**config.mk**
```make
export PLATFORM = ihp-sg13g2
export DESIGN_NAME = ps2_mouse_decoder
export DESIGN_NICKNAME = d
export VERILOG_FILES = /design/src/rtl/mouse_pkg.sv /design/src/rtl/ps2_byte_receiver.sv /design/src/rtl/ps2_mouse_decoder.sv
export SDC_FILE = /design/constraint.sdc
export NUM_CORES = 1
export LEC_CHECK = 0
export ABC_CLOCK_PERIOD_IN_PS = 1500
export BUFFER_PORTS_ARGS = -buffer_cell sg13g2_buf_2
export CAP_MARGIN = 30
export CORE_MARGIN = 20
export CORE_UTILIZATION = 53
export CTS_CLUSTER_SIZE = 6
export DETAILED_ROUTE_END_ITERATION = 7
export GPL_TIMING_DRIVEN = 0
export PLACE_DENSITY_LB_ADDON = 0.15
export SLEW_MARGIN = 25
export SYNTH_ARGS = -nofsm -noshare
export SYNTH_HDL_FRONTEND = slang
export SYNTH_SLANG_ARGS = --single-unit
export TNS_END_PERCENT = 10
```
**constraint.sdc**
```tcl
create_clock -name clock -period 1.5 [get_ports clock]
set_input_delay 0.225 -clock clock [delete_from_list [all_inputs] [get_ports clock]]
set_output_delay 0.225 -clock clock [all_outputs]
set_load 0.02 [all_outputs]
```
**src/rtl/mouse_pkg.sv**
```systemverilog
// mouse_pkg: shared PS/2 mouse decoder types and flag-byte bit positions
package mouse_pkg;
  typedef enum logic [1:0] {IDLE, DATA, PARITY, STOP} ps2_state_t;
  localparam int FLAG_LEFT    = 0;
  localparam int FLAG_ALWAYS1 = 3;
  localparam int FLAG_XSIGN   = 4;
  localparam int FLAG_XOVF    = 6;
  localparam int PKT_BYTES    = 3;
endpackage

```
**src/rtl/ps2_byte_receiver.sv**
```systemverilog
// ps2_byte_receiver: synchronises PS/2 pins and deserialises 11-bit frames (odd parity enforced under PS2_PARITY_CHECK_EN)
module ps2_byte_receiver
  import mouse_pkg::*;
#(
  parameter int TIMEOUT_CYCLES = 5000
) (
  input  logic       clock,
  input  logic       reset_,
  input  logic       ps2_clk,
  input  logic       ps2_data,
  output logic [7:0] byte_data,
  output logic       byte_valid,
  output logic       byte_error
);
  localparam int TW = $clog2(TIMEOUT_CYCLES + 1);
  localparam logic [TW-1:0] T_LIM = TW'(TIMEOUT_CYCLES);
  ps2_state_t state, state_n;
  logic [2:0] clk_sync;
  logic [1:0] dat_sync;
  logic [2:0] bit_cnt;
  logic [7:0] shift;
  logic parity_bit;
  logic [TW-1:0] timer;
  logic fall, data_bit, timeout, par_ok;
  assign data_bit = dat_sync[1];
  assign fall = clk_sync[2] & ~clk_sync[1];
  assign timeout = (state != IDLE) && (timer == T_LIM);
  assign byte_data = shift;
`ifdef PS2_PARITY_CHECK_EN
  assign par_ok = ^{shift, parity_bit};
`else
  assign par_ok = ^{shift, parity_bit} | 1'b1;
`endif
  // pin synchronisers (idle-high) and previous-clock copy for edge detect
  always_ff @(posedge clock)
    if (reset_) begin
      clk_sync <= 3'b111;
      dat_sync <= 2'b11;
    end else begin
      clk_sync <= {clk_sync[1:0], ps2_clk};
      dat_sync <= {dat_sync[0], ps2_data};
    end
  // state register, bit shifter and inactivity timer
  always_ff @(posedge clock)
    if (reset_) begin
      state      <= IDLE;
      bit_cnt    <= '0;
      shift      <= '0;
      parity_bit <= 1'b0;
      timer      <= '0;
    end else begin
      state <= state_n;
      timer <= (fall || state == IDLE) ? '0 : timer + 1'b1;
      if (fall && !timeout) begin
        if (state == IDLE) bit_cnt <= '0;
        if (state == DATA) begin
          shift   <= {data_bit, shift[7:1]};
          bit_cnt <= bit_cnt + 1'b1;
        end
        if (state == PARITY) parity_bit <= data_bit;
      end
    end
  // next state and byte handshake; timeout beats a coincident edge
  always_comb begin
    state_n    = state;
    byte_valid = 1'b0;
    byte_error = 1'b0;
    if (timeout) begin
      state_n    = IDLE;
      byte_error = 1'b1;
    end else if (fall) begin
      case (state)
        IDLE:    state_n = data_bit ? IDLE : DATA;
        DATA:    state_n = (bit_cnt == 3'd7) ? PARITY : DATA;
        PARITY:  state_n = STOP;
        default: begin
          state_n    = IDLE;
          byte_valid = data_bit & par_ok;
          byte_error = ~(data_bit & par_ok);
        end
      endcase
    end
  end
endmodule

```
**src/rtl/ps2_mouse_decoder.sv**
```systemverilog
// ps2_mouse_decoder: assembles 3-byte PS/2 mouse packets into a saturating X position and left-button state
module ps2_mouse_decoder
  import mouse_pkg::*;
#(
  parameter int MAX_X          = 639,
  parameter int RESET_X        = 0,
  parameter int TIMEOUT_CYCLES = 5000
) (
  input  logic        clock,
  input  logic        reset_,
  input  logic        ps2_clk,
  input  logic        ps2_data,
  output logic [15:0] mouse_x,
  output logic        mouse_pressed_,
  output logic        packet_valid,
  output logic        frame_error
);
  localparam logic signed [17:0] MAX_S = 18'(MAX_X);
  logic [7:0] byte_data, x_mag;
  logic byte_valid, byte_error;
  logic [1:0] idx;
  logic f_left, f_sign, f_ovf;
  logic signed [17:0] sum;
  logic [15:0] x_next;
  ps2_byte_receiver #(.TIMEOUT_CYCLES(TIMEOUT_CYCLES)) u_rx (
    .clock      (clock),
    .reset_     (reset_),
    .ps2_clk    (ps2_clk),
    .ps2_data   (ps2_data),
    .byte_data  (byte_data),
    .byte_valid (byte_valid),
    .byte_error (byte_error)
  );
  // signed delta applied to the current position, clamped to 0..MAX_X
  always_comb begin
    sum    = $signed({2'b00, mouse_x}) + $signed({{10{f_sign}}, x_mag});
    x_next = (sum < 0) ? 16'd0 : (sum > MAX_S) ? MAX_S[15:0] : sum[15:0];
  end
  // packet index, captured flags and output updates on the last byte
  always_ff @(posedge clock)
    if (reset_) begin
      mouse_x        <= 16'(RESET_X);
      mouse_pressed_ <= 1'b0;
      packet_valid   <= 1'b0;
      frame_error    <= 1'b0;
      idx            <= '0;
      f_left         <= 1'b0;
      f_sign         <= 1'b0;
      f_ovf          <= 1'b0;
      x_mag          <= '0;
    end else begin
      packet_valid <= 1'b0;
      frame_error  <= byte_error;
      if (byte_error) idx <= '0;
      else if (byte_valid) begin
        if (idx == 2'd0) begin
          if (byte_data[FLAG_ALWAYS1]) begin
            f_left <= byte_data[FLAG_LEFT];
            f_sign <= byte_data[FLAG_XSIGN];
            f_ovf  <= byte_data[FLAG_XOVF];
            idx    <= 2'd1;
          end
        end else if (idx == 2'd1) begin
          x_mag <= byte_data;
          idx   <= 2'd2;
        end else if (idx == 2'(PKT_BYTES - 1)) begin
          mouse_pressed_ <= f_left;
          if (!f_ovf) mouse_x <= x_next;
          packet_valid <= 1'b1;
          idx          <= '0;
        end
      end
    end
endmodule

```
**ihp-sg13g2_excerpts/config.mk**
```make
# Some lines of ihp-sg13g2/config.mk
# The design's config.mk overrides what is set with ?=.
export DONT_USE_CELLS += \
sg13g2_lgcp_1 \
sg13g2_sighold \
sg13g2_slgcp_1 \
sg13g2_dfrbp_2
export CORE_MARGIN ?= 17.5
export PLACE_DENSITY ?= 0.65
export MIN_ROUTING_LAYER    ?= Metal2
export MAX_ROUTING_LAYER    ?= Metal5
```
**ihp-sg13g2_excerpts/tech.lef**
```lef
# Some lines of ihp-sg13g2/lef/sg13g2_tech.lef
LAYER Metal2
  TYPE ROUTING ;
  DIRECTION VERTICAL ;
  PITCH 0.48 ;
  WIDTH 0.20 ;
END Metal2
LAYER Metal3
  TYPE ROUTING ;
  DIRECTION HORIZONTAL ;
  PITCH 0.42 ;
  WIDTH 0.20 ;
END Metal3
LAYER Metal4
  TYPE ROUTING ;
  DIRECTION VERTICAL ;
  PITCH 0.48 ;
  WIDTH 0.20 ;
END Metal4
LAYER Metal5
  TYPE ROUTING ;
  DIRECTION HORIZONTAL ;
  PITCH 0.42 ;
  WIDTH 0.20 ;
END Metal5
# Some lines of ihp-sg13g2/lef/sg13g2_stdcell.lef
SITE CoreSite
  CLASS CORE ;
  SIZE 0.48 BY 3.78 ;
END CoreSite
```
**ihp-sg13g2_excerpts/setRC.tcl**
```tcl
# Some lines of ihp-sg13g2/setRC.tcl
# Resistance in kohm and capacitance in pF, per um of wire. Final timing uses extracted values instead.
set_layer_rc -layer Metal2 -resistance 2.53519E-03 -capacitance 1.69121E-04
set_layer_rc -layer Metal3 -resistance 1.54329E-03 -capacitance 1.82832E-04
set_layer_rc -layer Metal4 -resistance 6.31424E-04 -capacitance 1.66454E-04
set_layer_rc -layer Metal5 -resistance 6.84051E-04 -capacitance 8.57431E-05
set_wire_rc -signal -resistance 2.07259E-03 -capacitance 1.73072E-04
set_wire_rc -clock -resistance 2.48603E-03 -capacitance 1.44812E-04
```
**ihp-sg13g2_excerpts/cells.lib**
```liberty
/* An excerpt, not the whole library; the values are those that the flow read. It holds, for a
   selection of cell families, the type with the most instances after synthesis of the first run.
   Some cells of the worst setup path after layout of the first run are included. Some of that
   path's arcs have their delay table, in full. Where several tables fit an arc's edges, the slowest
   sets its delay; tables that set no delay on this path are left out. Everything else is left out.
   */
/* ihp-sg13g2/lib/sg13g2_stdcell_typ_1p20V_25C.lib */
library (sg13g2_stdcell_typ_1p20V_25C) {
  delay_model : table_lookup;
  capacitive_load_unit (1,pf);
  leakage_power_unit : "1pW";
  time_unit : "1ns";
  voltage_unit : "1V";
  nom_temperature : 25;
  nom_voltage : 1.2;
  operating_conditions (sg13g2_stdcell_typ_1p20V_25C) {
    process : 1;
    temperature : 25;
    voltage : 1.2;
  }
  lu_table_template (TIMING_DELAY_7x7ds1) {
    variable_1 : input_net_transition;
    variable_2 : total_output_net_capacitance;
  }
  cell (sg13g2_a21oi_1) {
    area : 9.072;
    cell_leakage_power : 114.477;
    pin (Y) {
      direction : "output";
      function : "!((A1*A2)+B1)";
    }
    pin (A1) {
      direction : "input";
      capacitance : 0.00301392;
    }
    pin (A2) {
      direction : "input";
      capacitance : 0.00304949;
    }
    pin (B1) {
      direction : "input";
      capacitance : 0.00287829;
    }
  }
  cell (sg13g2_a221oi_1) {
    area : 14.5152;
    pin (Y) {
      direction : "output";
      function : "!((A1*A2)+(B1*B2)+C1)";
      timing () {
        related_pin : "B1";
        timing_sense : negative_unate;
        timing_type : combinational;
        when : "(A1 * !A2 * B2 * !C1)";
        cell_fall (TIMING_DELAY_7x7ds1) {
          index_1 ("0.0186, 0.0966, 0.174, 0.3294, 0.6408, 1.263, 2.5074");
          index_2 ("0.001, 0.0234, 0.039, 0.0648, 0.108, 0.18, 0.3");
          values ( \
            "0.0456987, 0.140543, 0.204977, 0.311165, 0.488858, 0.783945, 1.27583", \
            "0.0772352, 0.182867, 0.247744, 0.354006, 0.531577, 0.826971, 1.31864", \
            "0.0973099, 0.22022, 0.288454, 0.39594, 0.573366, 0.868583, 1.36089", \
            "0.125271, 0.279726, 0.35872, 0.474954, 0.656384, 0.951571, 1.4426", \
            "0.164035, 0.369101, 0.468489, 0.607673, 0.810948, 1.11896, 1.61198", \
            "0.214233, 0.495308, 0.626451, 0.807252, 1.05676, 1.41303, 1.94152", \
            "0.276867, 0.662791, 0.844992, 1.08689, 1.41815, 1.86809, 2.49803" \
          );
        }
      }
    }
    pin (A1) {
      direction : "input";
      capacitance : 0.00296655;
    }
    pin (A2) {
      direction : "input";
      capacitance : 0.00300247;
    }
    pin (B1) {
      direction : "input";
      capacitance : 0.00292453;
    }
    pin (B2) {
      direction : "input";
      capacitance : 0.00302059;
    }
    pin (C1) {
      direction : "input";
      capacitance : 0.0028559;
    }
  }
  cell (sg13g2_buf_2) {
    area : 9.072;
    pin (X) {
      direction : "output";
      function : "A";
      timing () {
        related_pin : "A";
        timing_sense : positive_unate;
        timing_type : combinational;
        cell_rise (TIMING_DELAY_7x7ds1) {
          index_1 ("0.0186, 0.0966, 0.174, 0.3294, 0.6408, 1.263, 2.5074");
          index_2 ("0.001, 0.0468, 0.078, 0.1296, 0.216, 0.36, 0.6");
          values ( \
            "0.0560683, 0.126202, 0.169967, 0.241918, 0.362315, 0.562233, 0.895548", \
            "0.0935084, 0.164723, 0.20844, 0.280341, 0.400506, 0.601202, 0.934418", \
            "0.117733, 0.190429, 0.234213, 0.306203, 0.42641, 0.626761, 0.960431", \
            "0.152792, 0.229717, 0.272788, 0.344359, 0.46425, 0.664215, 0.997503", \
            "0.200937, 0.287749, 0.330368, 0.401223, 0.520785, 0.719891, 1.05289", \
            "0.26609, 0.368462, 0.411913, 0.48229, 0.601108, 0.800279, 1.13212", \
            "0.354724, 0.48041, 0.528316, 0.600564, 0.719995, 0.917843, 1.24889" \
          );
        }
      }
    }
    pin (A) {
      direction : "input";
      capacitance : 0.00261926;
    }
  }
  cell (sg13g2_dfrbpq_1) {
    area : 48.9888;
    cell_leakage_power : 510.516;
    pin (Q) {
      direction : "output";
      function : "IQ";
    }
    pin (CLK) {
      direction : "input";
      capacitance : 0.00276968;
    }
    pin (D) {
      direction : "input";
      capacitance : 0.00141962;
    }
    pin (RESET_B) {
      direction : "input";
      capacitance : 0.00508666;
    }
    ff (IQ,IQN) {
      clear : "RESET_B'";
      clocked_on : "CLK";
      next_state : "D";
    }
  }
  cell (sg13g2_inv_1) {
    area : 5.4432;
    cell_leakage_power : 63.0032;
    pin (Y) {
      direction : "output";
      function : "!(A)";
    }
    pin (A) {
      direction : "input";
      capacitance : 0.00286745;
    }
  }
  cell (sg13g2_nand2_1) {
    area : 7.2576;
    cell_leakage_power : 81.2456;
    pin (Y) {
      direction : "output";
      function : "!(A*B)";
    }
    pin (A) {
      direction : "input";
      capacitance : 0.00288593;
    }
    pin (B) {
      direction : "input";
      capacitance : 0.00297812;
    }
  }
  cell (sg13g2_nor2_1) {
    area : 7.2576;
    cell_leakage_power : 82.9235;
    pin (Y) {
      direction : "output";
      function : "!(A+B)";
    }
    pin (A) {
      direction : "input";
      capacitance : 0.00304068;
    }
    pin (B) {
      direction : "input";
      capacitance : 0.00291906;
    }
  }
}
```
======== Word level (Yosys, flattened, before mapping) ========
Cells that the tools add are included.
word-level totals
  bits in registers ....................... 63
  input bits .............................. 4
  output and inout port bits .............. 19
  logic and storage cells ................. 74
operators by class
  add/sub/neg operators ................... 3
  order comparisons ....................... 2
  equality and inequality tests ........... 7
  muxes and demuxes ....................... 18
  bitwise logic cells ..................... 8
  reduce and logical (&&, ||, !) cells .... 21
operator list
  cell                   count
  $mux 16                2
  $add 17x9->18          1
  $gt 18x11->1 const B   1
  $lt 18x1->1 const B    1
  $add 13x1->13 const B  1
  $eq 13x13->1 const B   1
  $mux 2                 5
  $mux 1                 8
  $reduce_and 4->1       2
  $not 1->1              7
  $mux 3                 2
  $pmux 2 s3             1
  $reduce_and 6->1       1
  $reduce_or 2->1        3
  $reduce_and 5->1       1
  $reduce_or 5->1        1
  $eq 2x1->1 const B     2
  $eq 2x2->1 const B     2
  $logic_not 2->1        2
  $reduce_and 2->1       2
  $reduce_bool 2->1      2
  $add 3x1->3 const B    1
  $eq 3x3->1 const B     1
  $reduce_and 3->1       1
  7 further kinds        8

======== Longest topological paths before layout ========
Gate-level depths: netlist of the first run.
  depth in word-level cells ............... 7
  depth in mapped cells ................... 10
  gate-level depth less buffers ........... 9

======== Hierarchy ========
From an unflattened synthesis of the first run, not the netlist that was laid out.
unflattened totals
  cells, all modules ...................... 343
  area, all modules ....................... 5571.9 µm²
modules (own cells, without submodules)
  module             times used  cells each  area each (µm²)  seq. area each (µm²)
  ps2_mouse_decoder  1           197         2903.0           1273.7
  ps2_byte_receiver  1           146         2669.0           1518.7

======== Least setup slack after synthesis of the first run ========
No wires, ideal clock.
  kind .................................... register -> register
  from .................................... reg mouse_x[5]
  to ...................................... reg mouse_x[0]
  library setup time ...................... 0.130 ns
  arrival time ............................ 1.615 ns
  required time ........................... 1.370 ns
  slack ................................... -0.245 ns
  stages on the path, launching flop included .. 9
  path buffers ............................ 0
  clock period less this slack ............ 1.745 ns
  path through ............................ dfrbpq_1 > a22oi_1 > nand2_1 > or4_1 > a221oi_1 > a221oi_1 > or3_2 > o21ai_1 > nor3_1
on the way
  word-level cells in the longest chain between the ends .. 4
  elaborated cells on any way between the ends .. 5
  those cells by class .................... add/sub: 1; order compare: 2; mux: 2
ends and longest elaborated chain
  item                    RTL line                 RTL
  start, declared         ps2_mouse_decoder.sv:13  output logic [15:0] mouse_x,
  start signal, assigned  ps2_mouse_decoder.sv:42  mouse_x <= 16'(RESET_X);
  start signal, assigned  ps2_mouse_decoder.sv:68  if (!f_ovf) mouse_x <= x_next;
  $add 17x9->18 *         ps2_mouse_decoder.sv:36  sum = $signed({2'b00, mouse_x}) + $signed({{10{f_sign}}, x_mag});
  $gt 18x11->1            ps2_mouse_decoder.sv:37  x_next = (sum < 0) ? 16'd0 : (sum > MAX_S) ? MAX_S[15:0] : sum[15:0];
  $mux 16                 ps2_mouse_decoder.sv:37
  $mux 16 *               ps2_mouse_decoder.sv:37
Every way passes the cells marked *; elsewhere a longest branch is shown, timed or not.
A chain may end at the register's enable or synchronous reset.

======== Worst setup path after layout of the first run ========
  from .................................... reg x_mag[3]
  to ...................................... reg mouse_x[6]
on the way
  word-level cells in the longest chain between the ends .. 4
  elaborated cells on any way between the ends .. 5
  those cells by class .................... add/sub: 1; order compare: 2; mux: 2
ends and longest elaborated chain
  item                    RTL line                 RTL
  start, declared         ps2_mouse_decoder.sv:19  logic [7:0] byte_data, x_mag;
  start signal, assigned  ps2_mouse_decoder.sv:64  x_mag <= byte_data;
  $add 17x9->18 *         ps2_mouse_decoder.sv:36
  $gt 18x11->1            ps2_mouse_decoder.sv:37
  $mux 16                 ps2_mouse_decoder.sv:37
  $mux 16 *               ps2_mouse_decoder.sv:37
Marked as above.

======== Use of the excerpt's cells after synthesis of the first run ========
cells by type
  cell type         count  area of all instances (µm²)
  dfrbpq_1          57     2792.4
  nand2_1           51     370.1
  nor2_1            39     283.0
  a21oi_1           37     335.7
  inv_1             21     114.3
  a221oi_1          10     145.2
  buf_2             1      9.1
  other types (24)  135    1389.7
  total             351    5439.5

======== Cell delays on the worst setup path of the routed design of the first run ========
With extracted wires. A load is pins plus wire; the timer also models wire resistance, so a delay can differ from the table's value at that load.
start of the path
  kind .................................... register -> register
  launch clock arrival .................... 0.3241 ns
arc by arc
  cell type  pins    edges       input wire delay (ns)  input slew (ns)  fanout  output load (pF)  cell delay (ns)
  dfrbpq_2   CLK->Q  rise->fall  0.0000                 0.0312           6       0.0260            0.2066
  nand3_1    C->Y    fall->rise  0.0005                 0.0523           1       0.0075            0.0649
  nand3_1    B->Y    rise->fall  0.0002                 0.0543           2       0.0070            0.1024
  or4_1      A->X    fall->fall  0.0001                 0.0830           2       0.0114            0.2482
  a221oi_1   A1->Y   fall->rise  0.0002                 0.0677           3       0.0114            0.2179
  buf_1      A->X    rise->rise  0.0001                 0.2100           2       0.0104            0.1387
  buf_1      A->X    rise->rise  0.0001                 0.0554           1       0.0081            0.0862
  a221oi_1   B1->Y   rise->fall  0.0001                 0.0426           3       0.0129            0.1074
  or3_2      B->X    fall->fall  0.0002                 0.1280           5       0.0207            0.2398
  o21ai_1    A2->Y   fall->rise  0.0003                 0.0674           1       0.0038            0.0968
  buf_2      A->X    rise->rise  0.0000                 0.0788           6       0.0320            0.1325
  a221oi_1   C1->Y   rise->fall  0.0003                 0.0752           1       0.0025            0.0480
at the end point
  arrival time ............................ 2.0155 ns
  required time ........................... 1.6958 ns
  slack ................................... -0.3197 ns

==> impl_metrics.py, run 1 <==
metrics = {
    "run_status": {
        "status": "complete, but fails checks",
        "violations": "fanout limit, setup timing",
    },
    "route": {
        "vias": 2736,
        "wire_per_inst_microns": 18.43,
        "ant_nets": 0,
        "metal2_length_mm": 5.155,
        "post-route-drc-count": 0,
        "routed-wl-metal3_mm": 3.748,
        "wl_metal4_microns": 492,
        "drtIter0Drc": 175,
        "viasPerCell": 5.365,
        "firstDrtPassIters": 4,
        "finalWirelength_mm": 9.397,
    },
    "yosys": {
        "yosys_register_bits": 57,
        "syn_area_sq_um": 5440,
        "syn_avg_cell_area_sq_um": 15.50,
        "yosys-mux-area-fraction_pct": 0.3336,
        "synth_comb_area_leader": "simple AND/OR/NAND/NOR gates",
        "ys_seq_area_share_pct": 51.34,
        "synth_top_area_share_pct": 51.34,
        "synthTopCellsByArea": "dfrbpq_1, nand2_1, a21oi_1",
        "synthFlopType": "dfrbpq_1",
        "synthSimpleGateAreaFrac_pct": 25.08,
        "synth-xor-area-share_pct": 5.070,
        "synth.distinct_cells": 31,
        "syn_inst": 351,
        "synth_compound_area_share_pct": 13.37,
        "yosys_warnings": 1,
        "synth_top_area_cell": "dfrbpq_1",
    },
    "floorplanning": {
        "rows": 26,
        "start_util_pct": 54.91,
        "pin_count": 23,
        "coreArea_sq_um": 9907,
        "die_x_microns": 141.3,
        "die_h_microns": 141.3,
        "die-area_sq_um": 19970,
        "taps": 0,
    },
    "clock_tree": {
        "clock-sinks": 57,
        "clk_pin_slew_ps": 30,
        "cts-root-buf": "buf_4",
        "tritoncts.num_buffers": 17,
        "cts_tree": "done",
        "h-tree-depth": 4,
        "clockBufferDepth": 2,
        "clock_latency_ps": 330,
        "cts_hold_buf": 0,
    },
    "placement": {
        "port_buffers": 15,
        "hpwl_mm": 6.568,
        "place_congestion": 0.4761,
    },
    "timing": {
        "fin_crit_sh_pct": 121.3,
        "hold_violations": 0,
        "rsz0062_at_grt": "true",
        "finalCriticalPeriod_ps": 1820,
        "slew_headroom_pct": 89.57,
        "skew_ps": 4.415,
        "fmax_mhz": 549.5,
        "drv_fanout": 1,
        "tightest_slew_ps": 261.6,
        "holdWs_ps": 63.78,
        "slew_violations": 0,
        "setup_viol": 10,
        "layout_setup_ws_ps": -319.7,
    },
    "cells_and_area": {
        "fin_nets": 501,
        "multiInputGateArea_sq_um": 2442,
        "drive_gt1_share_pct": 14.90,
        "fillers": 469,
        "regArea_sq_um": 2816,
        "area_delta_synth_final_pct": 29.59,
        "diodes": 0,
        "final_util_pct": 71.15,
    },
    "critical_path": {
        "crit_type": "reg2reg",
        "cp.required_ps": 1700,
        "ff2ff_path_depth": 11,
        "setup.worst_path.start_class": "register",
        "critPathMaxFanout": 6,
        "cp.arrival_ps": 2020,
        "endpoint_kind": "register",
        "r2r_setup_slack_ps": -320,
        "r2r-end": "mouse_x[6]",
        "reg2reg_from": "x_mag[3]",
    },
    "power": {
        "combPwrFrac_pct": 2.0,
        "power_uw": 3463,
        "p_switching_uw": 516.8,
        "irDropWorstVdd_mv": 6.117,
        "p_seq_share_pct": 59.4,
        "clkPwrFrac_pct": 38.6,
        "power.share.switching_pct": 14.93,
        "p_int_uw": 2946,
        "pwr_density_cell_nw_per_um2": 491.2,
        "p_leak_uw": 0.2151,
    },
    "worst_hold_path": {
        "min_path_cells": 2,
        "min_path_type": "in2reg",
        "min_to": "u_rx.dat_sync[0]",
        "hp-start": "ps2_data",
    },
    "global_routing": {
        "grt_pass1_wl_mm": 15.39,
        "grt_overflow": 0,
        "grt_pass1_vias": 2683,
        "grt_max_degree": 17,
        "track_usage_pct": 6.817,
        "antenna_found_initial": 0,
    },
    "run": {
        "max-cap-violations": 0,
    },
}
-- worst max-delay path, stage by stage, from the launching register on --
cell      delay (ps)
dfrbpq_2         210
nand3_1           60
nand3_1          100
or4_1            250
a221oi_1         220
buf_1            140
buf_1             90
a221oi_1         110
or3_2            240
o21ai_1          100
buf_2            130
a221oi_1          50
-- final cells by class --
cell class | count | area share, %
clock inverters | 7 | 0.5405
flip-flops and latches | 57 | 39.95
multi-input cells | 254 | 34.65
inverters | 21 | 1.647
clock buffers | 25 | 6.384
tie cells | 63 | 6.486
repair buffers | 66 | 8.082
plain buffers | 17 | 2.265
-- cell families after synthesis --
| logic type | count (synthesis) |
|---|---|
| AOI/OAI and AO/OA | 72 |
| xor gates and xnor gates | 19 |
| buffers and inverters | 38 |
| DFF | 57 |
| muxes | 1 |
| other | 2 |
| and+or+nand+nor | 162 |
-- power by group through the flow --
| stage | registers (uW) | logic [uW] | clock network [uW] |
|---|---|---|---|
| after floorplan | 2080 | 45.5 | 0 |
| after global placement | 2080 | 58.4 | 0 |
| after detailed placement | 2080 | 62.8 | 0 |
| after CTS | 2060 | 64.4 | 1370 |
| after global routing | 2050 | 76.6 | 1440 |
| final | 2060 | 67.9 | 1340 |
-- per-stage QoR --
stage          instance area, sq um  instances  setup TNS [ps]  setup slack [ps]
3_5_place_dp                   6116        438           -6708            -526.3
5_1_grt                        7049        510           -3751            -405.4
2_1_floorplan                  5900        412           -1325            -163.6
6_report                       7049        510           -2746            -319.7
4_1_cts                        6944        505           -1593            -185.0
3_3_place_gp                   6037        427           -5086            -484.2
-- layer usage --
metal	track usage, %	share of wire, %	up-vias
Metal5	0	0.011	-
Metal4	0	5.2	2
Metal3	9.936	40	99
Metal2	18.42	55	1166
Metal1	-	-	1469
-- registers in the layout, indices dropped and copies added (netlist names) --
signal,flops
u_rx.timer,13
mouse_x,10
u_rx.byte_data,8
x_mag,8
u_rx.bit_cnt,3
u_rx.clk_sync,3
idx,2
u_rx.dat_sync,2
u_rx.state,2
f_left,1
f_ovf,1
f_sign,1
frame_error,1
mouse_pressed_,1
packet_valid,1
-- placed cells by master, fill, tap and decap left out, types with 8 or more instances in the layout --
cell type,instances
buf_2,23
o21ai_1,18
buf_1,63
xnor2_1,11
nor2_1,35
dfrbpq_2,13
a21oi_1,37
tiehi,57
dfrbpq_1,44
nand2b_1,15
inv_1,27
buf_8,18
nand3_1,14
a221oi_1,10
nand2_1,48
or2_1,8
xor2_1,8
nor3_1,8
-- synthesized netlist by cell type (6+ instances only) --
cell type and n:
buf_1 15, a221oi_1 10, o21ai_1 18, inv_1 21
nand2_1 51, xnor2_1 11, nand3_1 14, xor2_1 8
nor2_1 39, dfrbpq_1 57, and2_1 6, nand2b_1 15
nor3_1 10, or2_1 8, a21oi_1 37
-- how the worst max path moves through the flow --
stage / from / end / slack, ps
floorplan: mouse_x[3] / mouse_x[6] / -160
global placement: x_mag[4] / mouse_x[2] / -480
detailed placement: x_mag[2] / mouse_x[1] / -530
CTS: mouse_x[2] / mouse_x[6] / -180
global route: x_mag[2] / mouse_x[4] / -410
finish: x_mag[3] / mouse_x[6] / -320
-- what timing repair did --
| action | CTS | global route |
|---|---|---|
| resized for setup | 19 | 13 |
| endpoints found under the hold margin | 0 | 0 |
| setup buffers | 35 | 5 |
| pin swaps | 21 | 18 |
| endpoints found under the setup margin | 30 | 30 |
| gates cloned | 0 | 0 |
Note: power is estimated with default switching activity, not from simulation.
==> run 2: changes to the inputs <==
--- a/config.mk
+++ b/config.mk
@@ -13,7 +13,7 @@
 export CTS_CLUSTER_SIZE = 6
 export DETAILED_ROUTE_END_ITERATION = 7
 export GPL_TIMING_DRIVEN = 0
-export PLACE_DENSITY_LB_ADDON = 0.15
+export PLACE_DENSITY = 0.77
 export SLEW_MARGIN = 25
 export SYNTH_ARGS = -nofsm -noshare
 export SYNTH_HDL_FRONTEND = slang
==> run 2 against run 1 <==
The flow still finishes with violations (fanout limit, setup timing). Sequential power barely moved. First-iteration DRC count rose by 4.0%. Via count rose by 0.29%. Utilization fell by 1.0 points. Register-to-register slack improved by 70 ps.
==> impl_metrics.py, run 2 (same netlist as run 1, synthesis figures left out) <==
metrics = {
    "route": {
        "ant_nets": 0,
        "drtIter0Drc": 182,
        "vias": 2744,
        "viasPerCell": 5.521,
        "finalWirelength_mm": 9.683,
        "post-route-drc-count": 0,
        "firstDrtPassIters": 4,
        "wire_per_inst_microns": 19.48,
    },
    "floorplanning": {
        "die-area_sq_um": 19970,
        "taps": 0,
        "rows": 26,
        "die_x_microns": 141.3,
        "coreArea_sq_um": 9907,
        "start_util_pct": 54.91,
        "die_h_microns": 141.3,
        "pin_count": 23,
    },
    "global_routing": {
        "grt_pass1_wl_mm": 15.48,
        "grt_max_degree": 17,
        "grt_pass1_vias": 2656,
        "antenna_found_initial": 0,
        "track_usage_pct": 6.919,
        "grt_overflow": 0,
    },
    "power": {
        "power_uw": 3482,
        "clkPwrFrac_pct": 38.9,
        "power.share.switching_pct": 15.37,
        "p_leak_uw": 0.2244,
        "pwr_density_cell_nw_per_um2": 501.1,
        "p_seq_share_pct": 59.1,
        "irDropWorstVdd_mv": 4.471,
        "combPwrFrac_pct": 2.0,
        "p_switching_uw": 535.0,
        "p_int_uw": 2946,
    },
    "critical_path": {
        "crit_type": "reg2reg",
        "endpoint_kind": "register",
        "setup.worst_path.start_class": "register",
        "cp.arrival_ps": 1950,
        "cp.required_ps": 1700,
        "critPathMaxFanout": 8,
    },
    "timing": {
        "setup_viol": 10,
        "tightest_slew_ps": 251.1,
        "skew_ps": 6.717,
        "slew_headroom_pct": 89.98,
        "finalCriticalPeriod_ps": 1749,
        "rsz0062_at_grt": "true",
        "drv_fanout": 1,
        "fmax_mhz": 571.9,
        "fin_crit_sh_pct": 116.6,
        "hold_violations": 0,
        "layout_setup_ws_ps": -248.5,
        "slew_violations": 0,
    },
    "clock_tree": {
        "clock_latency_ps": 330,
        "cts_tree": "done",
        "clock-sinks": 57,
        "tritoncts.num_buffers": 17,
        "clockBufferDepth": 2,
        "h-tree-depth": 4,
        "cts_hold_buf": 0,
        "cts-root-buf": "buf_4",
        "clk_pin_slew_ps": 30,
    },
    "cells_and_area": {
        "diodes": 0,
        "drive_gt1_share_pct": 16.50,
        "top_register": "u_rx.timer",
        "final_common_cell": "tiehi",
        "largest_reg_flops": 13,
        "multiInputGateArea_sq_um": 2453,
        "regArea_sq_um": 2814,
        "fin_nets": 488,
        "fillers": 459,
        "final_area_sq_um": 6947,
        "layout_common_cells": "tiehi, nand2_1, buf_1, dfrbpq_1, nor2_1",
        "top_regs": "u_rx.timer: 13 flops, mouse_x: 10 flops",
        "area_delta_synth_final_pct": 27.72,
    },
    "worst_hold_path": {
        "min_path_type": "in2reg",
    },
    "placement": {
        "postPlaceCellArea_sq_um": 6116,
        "hpwl_mm": 6.602,
        "port_buffers": 15,
        "place_congestion": 0.4717,
    },
    "run_status": {
        "violations": "fanout limit, setup timing",
        "status": "complete, but fails checks",
    },
    "run": {
        "max-cap-violations": 0,
    },
}
-- run 2: what timing repair did --
item	4_1_cts	5_1_grt
setup endpoints to repair	30	33
pin swaps	13	17
setup buffers	16	11
hold endpoints to repair	0	0
resized for setup	18	16
-- run 2: metal layers --
layer	GRT usage [%]	wire length, microns	vias to the layer above
Metal3	9.615	3530	106
Metal5	0	34	-
Metal1	-	-	1447
Metal4	0	584	5
Metal2	19.32	5534	1186
-- run 2: power by group through the flow --
| stage | registers (uW) | logic, uW | clock network, uW |
|---|---|---|---|
| after floorplan | 2080 | 45.5 | 0 |
| after global placement | 2080 | 58.0 | 0 |
| after detailed placement | 2080 | 62.1 | 0 |
| after CTS | 2060 | 63.9 | 1380 |
| after global routing | 2050 | 79.1 | 1450 |
| final | 2060 | 69.7 | 1360 |
-- run 2: stage by stage --
step                std cells  TNS, ps  hold WS, ps  setup WS, ps  utilization, %
floorplan                 412    -1325        266.5        -163.6               -
global placement          427    -4809        269.1        -490.5           60.93
detailed placement        438    -7275        276.3        -545.8           61.74
CTS                       486    -1624        43.86        -186.7           68.48
global route              497    -3540        28.90        -401.1           70.13
finish                    497    -2195        55.15        -248.5           70.13
-- run 2: path summary, 6_finish.rpt --
| kind | startpoint | endpoint | slack, ps | cells past startpoint |
|---|---|---|---|---|
| min reg2reg | u_rx.clk_sync[0] | u_rx.clk_sync[1] | 290 | 1 |
| min | ps2_data | u_rx.dat_sync[0] | 60 | 2 |
| max reg2reg | x_mag[3] | mouse_x[7] | -250 | 12 |
| max | x_mag[3] | mouse_x[7] | -250 | 12 |
-- run 2: critical path: stages (launching register included) --
cell and delay (ps):
dfrbpq_2 210, nand3_1 50, nand3_1 100, or4_1 260, a221oi_1 160, buf_2 130
nor2_1 50, or4_1 220, buf_4 100, buf_8 80, nor2_1 60, a22oi_1 100
a21oi_2 80
-- run 2: layout make-up --
type,count,area share [%]
Sequential cell,57,40.51
Multi-Input combinational cell,254,35.31
Timing Repair Buffer,53,6.660
Tie cell,63,6.581
Clock buffer,25,6.477
Buffer,17,2.246
Inverter,21,1.671
Clock inverter,7,0.5484
==> run 3: changes to the inputs <==
--- a/config.mk
+++ b/config.mk
@@ -8,6 +8,7 @@
 export ABC_CLOCK_PERIOD_IN_PS = 1500
 export BUFFER_PORTS_ARGS = -buffer_cell sg13g2_buf_2
 export CAP_MARGIN = 30
+export CORE_ASPECT_RATIO = 1.1
 export CORE_MARGIN = 20
 export CORE_UTILIZATION = 53
 export CTS_CLUSTER_SIZE = 6
==> run 3 against run 2 <==
The flow still finishes with violations (fanout limit, setup timing). Critical path type unchanged. Hold slack better by 13 ps. Combinational power is 3% lower. Global-route usage is 0.13 points lower. Die area hardly changed. First-iteration DRC count is 7.7% lower. Critical endpoint is now mouse_x[6].
==> impl_metrics.py, run 3 (same netlist as run 1, synthesis figures left out) <==
metrics = {
    "route": {
        "wl_metal4_microns": 543,
        "finalWirelength_mm": 9.403,
        "firstDrtPassIters": 4,
        "vias": 2682,
        "routed-wl-metal3_mm": 3.729,
        "post-route-drc-count": 0,
        "wire_per_inst_microns": 18.77,
        "viasPerCell": 5.353,
        "metal2_length_mm": 5.130,
        "drtIter0Drc": 168,
        "ant_nets": 0,
    },
    "global_routing": {
        "use_metal2_pct": 17.38,
        "grt_pass1_wl_mm": 15.36,
        "use_metal3_pct": 10.44,
        "busiest_layer": "Metal2",
        "grt_max_degree": 17,
        "grt_pass1_vias": 2652,
        "use_metal4_pct": 0,
        "antenna_found_initial": 0,
        "track_usage_pct": 6.791,
        "grt_overflow": 0,
    },
    "clock_tree": {
        "clk_pin_slew_ps": 30,
        "cts-root-buf": "buf_4",
        "cts_tree": "done",
        "cts_hold_buf": 0,
        "clockBufferDepth": 2,
        "clock-sinks": 57,
        "h-tree-depth": 4,
        "clock_latency_ps": 320,
        "tritoncts.num_buffers": 17,
    },
    "cells_and_area": {
        "final_util_pct": 71.61,
        "area_delta_synth_final_pct": 28.99,
        "top_register": "u_rx.timer",
        "largest_reg_flops": 13,
        "top_regs": "u_rx.timer: 13 flops, mouse_x: 10 flops",
        "diodes": 0,
        "layoutNonFillerInstCount": 501,
        "final_area_sq_um": 7016,
        "final_common_cell": "tiehi",
        "fillers": 431,
        "layout_common_cells": "tiehi, buf_1, nand2_1",
        "drive_gt1_share_pct": 16.57,
        "fin_nets": 500,
    },
    "worst_hold_path": {
        "min_path_type": "in2reg",
    },
    "placement": {
        "place_congestion": 0.4700,
        "hpwl_mm": 6.423,
        "port_buffers": 15,
        "dp_worst_setup_slack_ps": -557.3,
        "place_inst": 438,
        "postPlaceCellArea_sq_um": 6116,
    },
    "critical_path": {
        "critPathMaxFanout": 6,
        "cp.arrival_ps": 1950,
        "ff2ff_path_depth": 10,
        "cp.required_ps": 1690,
        "crit_type": "reg2reg",
        "reg2reg_from": "x_mag[2]",
        "endpoint_kind": "register",
        "r2r_setup_slack_ps": -250,
        "setup.worst_path.start": "x_mag[2]",
        "slowest_delay_ps": 240,
        "critPathCapture": "mouse_x[6]",
        "cp_cell_sequence": "nand3_1 > nand3_1 > or4_1 > a221oi_1 > buf_2 > a221oi_1 > or3_2 > o21ai_1 > buf_2 > a221oi_1",
        "setup.worst_path.start_class": "register",
        "crit_top_cell": "a221oi_1",
        "cp_slowest_cell": "or4_1",
        "r2r-end": "mouse_x[6]",
    },
    "timing": {
        "layout_setup_ws_ps": -253.7,
        "holdWs_ps": 67.81,
        "drv_fanout": 1,
        "fmax_mhz": 570.2,
        "slew_violations": 0,
        "skew_ps": 3.555,
        "setup_viol": 10,
        "rsz0062_at_grt": "true",
        "slew_headroom_pct": 90.59,
        "finalCriticalPeriod_ps": 1754,
        "fin_crit_sh_pct": 116.9,
        "tightest_slew_ps": 236.1,
        "hold_violations": 0,
    },
    "floorplanning": {
        "coreArea_sq_um": 9798,
        "die_h_microns": 146.3,
        "start_util_pct": 55.52,
        "taps": 0,
        "rows": 27,
        "pin_count": 23,
        "die-area_sq_um": 19980,
        "die_x_microns": 136.6,
    },
    "power": {
        "irDropWorstVdd_mv": 4.405,
        "pwr_density_cell_nw_per_um2": 481.6,
        "p_leak_uw": 0.2179,
    },
    "run": {
        "max-cap-violations": 0,
    },
    "run_status": {
        "violations": "fanout limit, setup timing",
        "status": "complete, but fails checks",
    },
}
-- run 3: what timing repair did --
item / in CTS / in global routing
resized for setup: 19 / 18
pin swaps: 21 / 17
endpoints found under the hold margin: 0 / 0
setup buffers: 33 / 7
setup endpoints to repair: 30 / 30
-- run 3: critical path: cells and delay by family (launching register included) --
kind	cells	cell delay, ps
flip-flops	1	210
buffers and inverters	2	280
AO/OA/AOI/OAI	4	510
AND/OR/NAND/NOR	4	630
-- run 3: through the flow --
| stage | power [uW] | setup TNS (ps) |
|---|---|---|
| floorplan | 2122 | -1325 |
| global placement | 2133 | -4923 |
| detailed placement | 2137 | -6627 |
| CTS | 3403 | -1368 |
| global route | 3497 | -3314 |
| finish | 3379 | -2375 |
-- run 3: area by class of cell --
type	count	area [sq um]	share of cell area, %
flip-flops and latches	57	2814	40.11
clock inverters	7	38.10	0.5431
inverters	21	116.1	1.655
tie cells	63	457.2	6.517
plain buffers	17	159.7	2.276
multi-input cells	254	2468	35.17
clock buffers	17	391.9	5.586
repair buffers	65	571.5	8.146
-- run 3: metal layers --
| metal | share of wire, % | up-vias |
|---|---|---|
| Metal1 | - | 1455 |
| Metal2 | 55 | 1144 |
| Metal5 | 0 | - |
| Metal3 | 40 | 83 |
| Metal4 | 5.8 | 0 |
-- run 3: how the worst min path moves through the flow --
stage,end,start,depth (start not counted)
global route,u_rx.dat_sync[0],ps2_data,2
global placement,u_rx.dat_sync[1],u_rx.dat_sync[0],1
CTS,u_rx.dat_sync[0],ps2_data,2
detailed placement,u_rx.dat_sync[1],u_rx.dat_sync[0],1
floorplan,u_rx.clk_sync[1],u_rx.clk_sync[0],1
finish,u_rx.dat_sync[0],ps2_data,2
-- run 3: power breakdown --
| part | internal [uW] | switching [uW] | total [uW] |
|---|---|---|---|
| Clock | 814 | 440 | 1250 |
| Combinational | 16.9 | 51.0 | 67.9 |
| Sequential | 2050 | 2.69 | 2060 |
| Total | 2890 | 493 | 3380 |
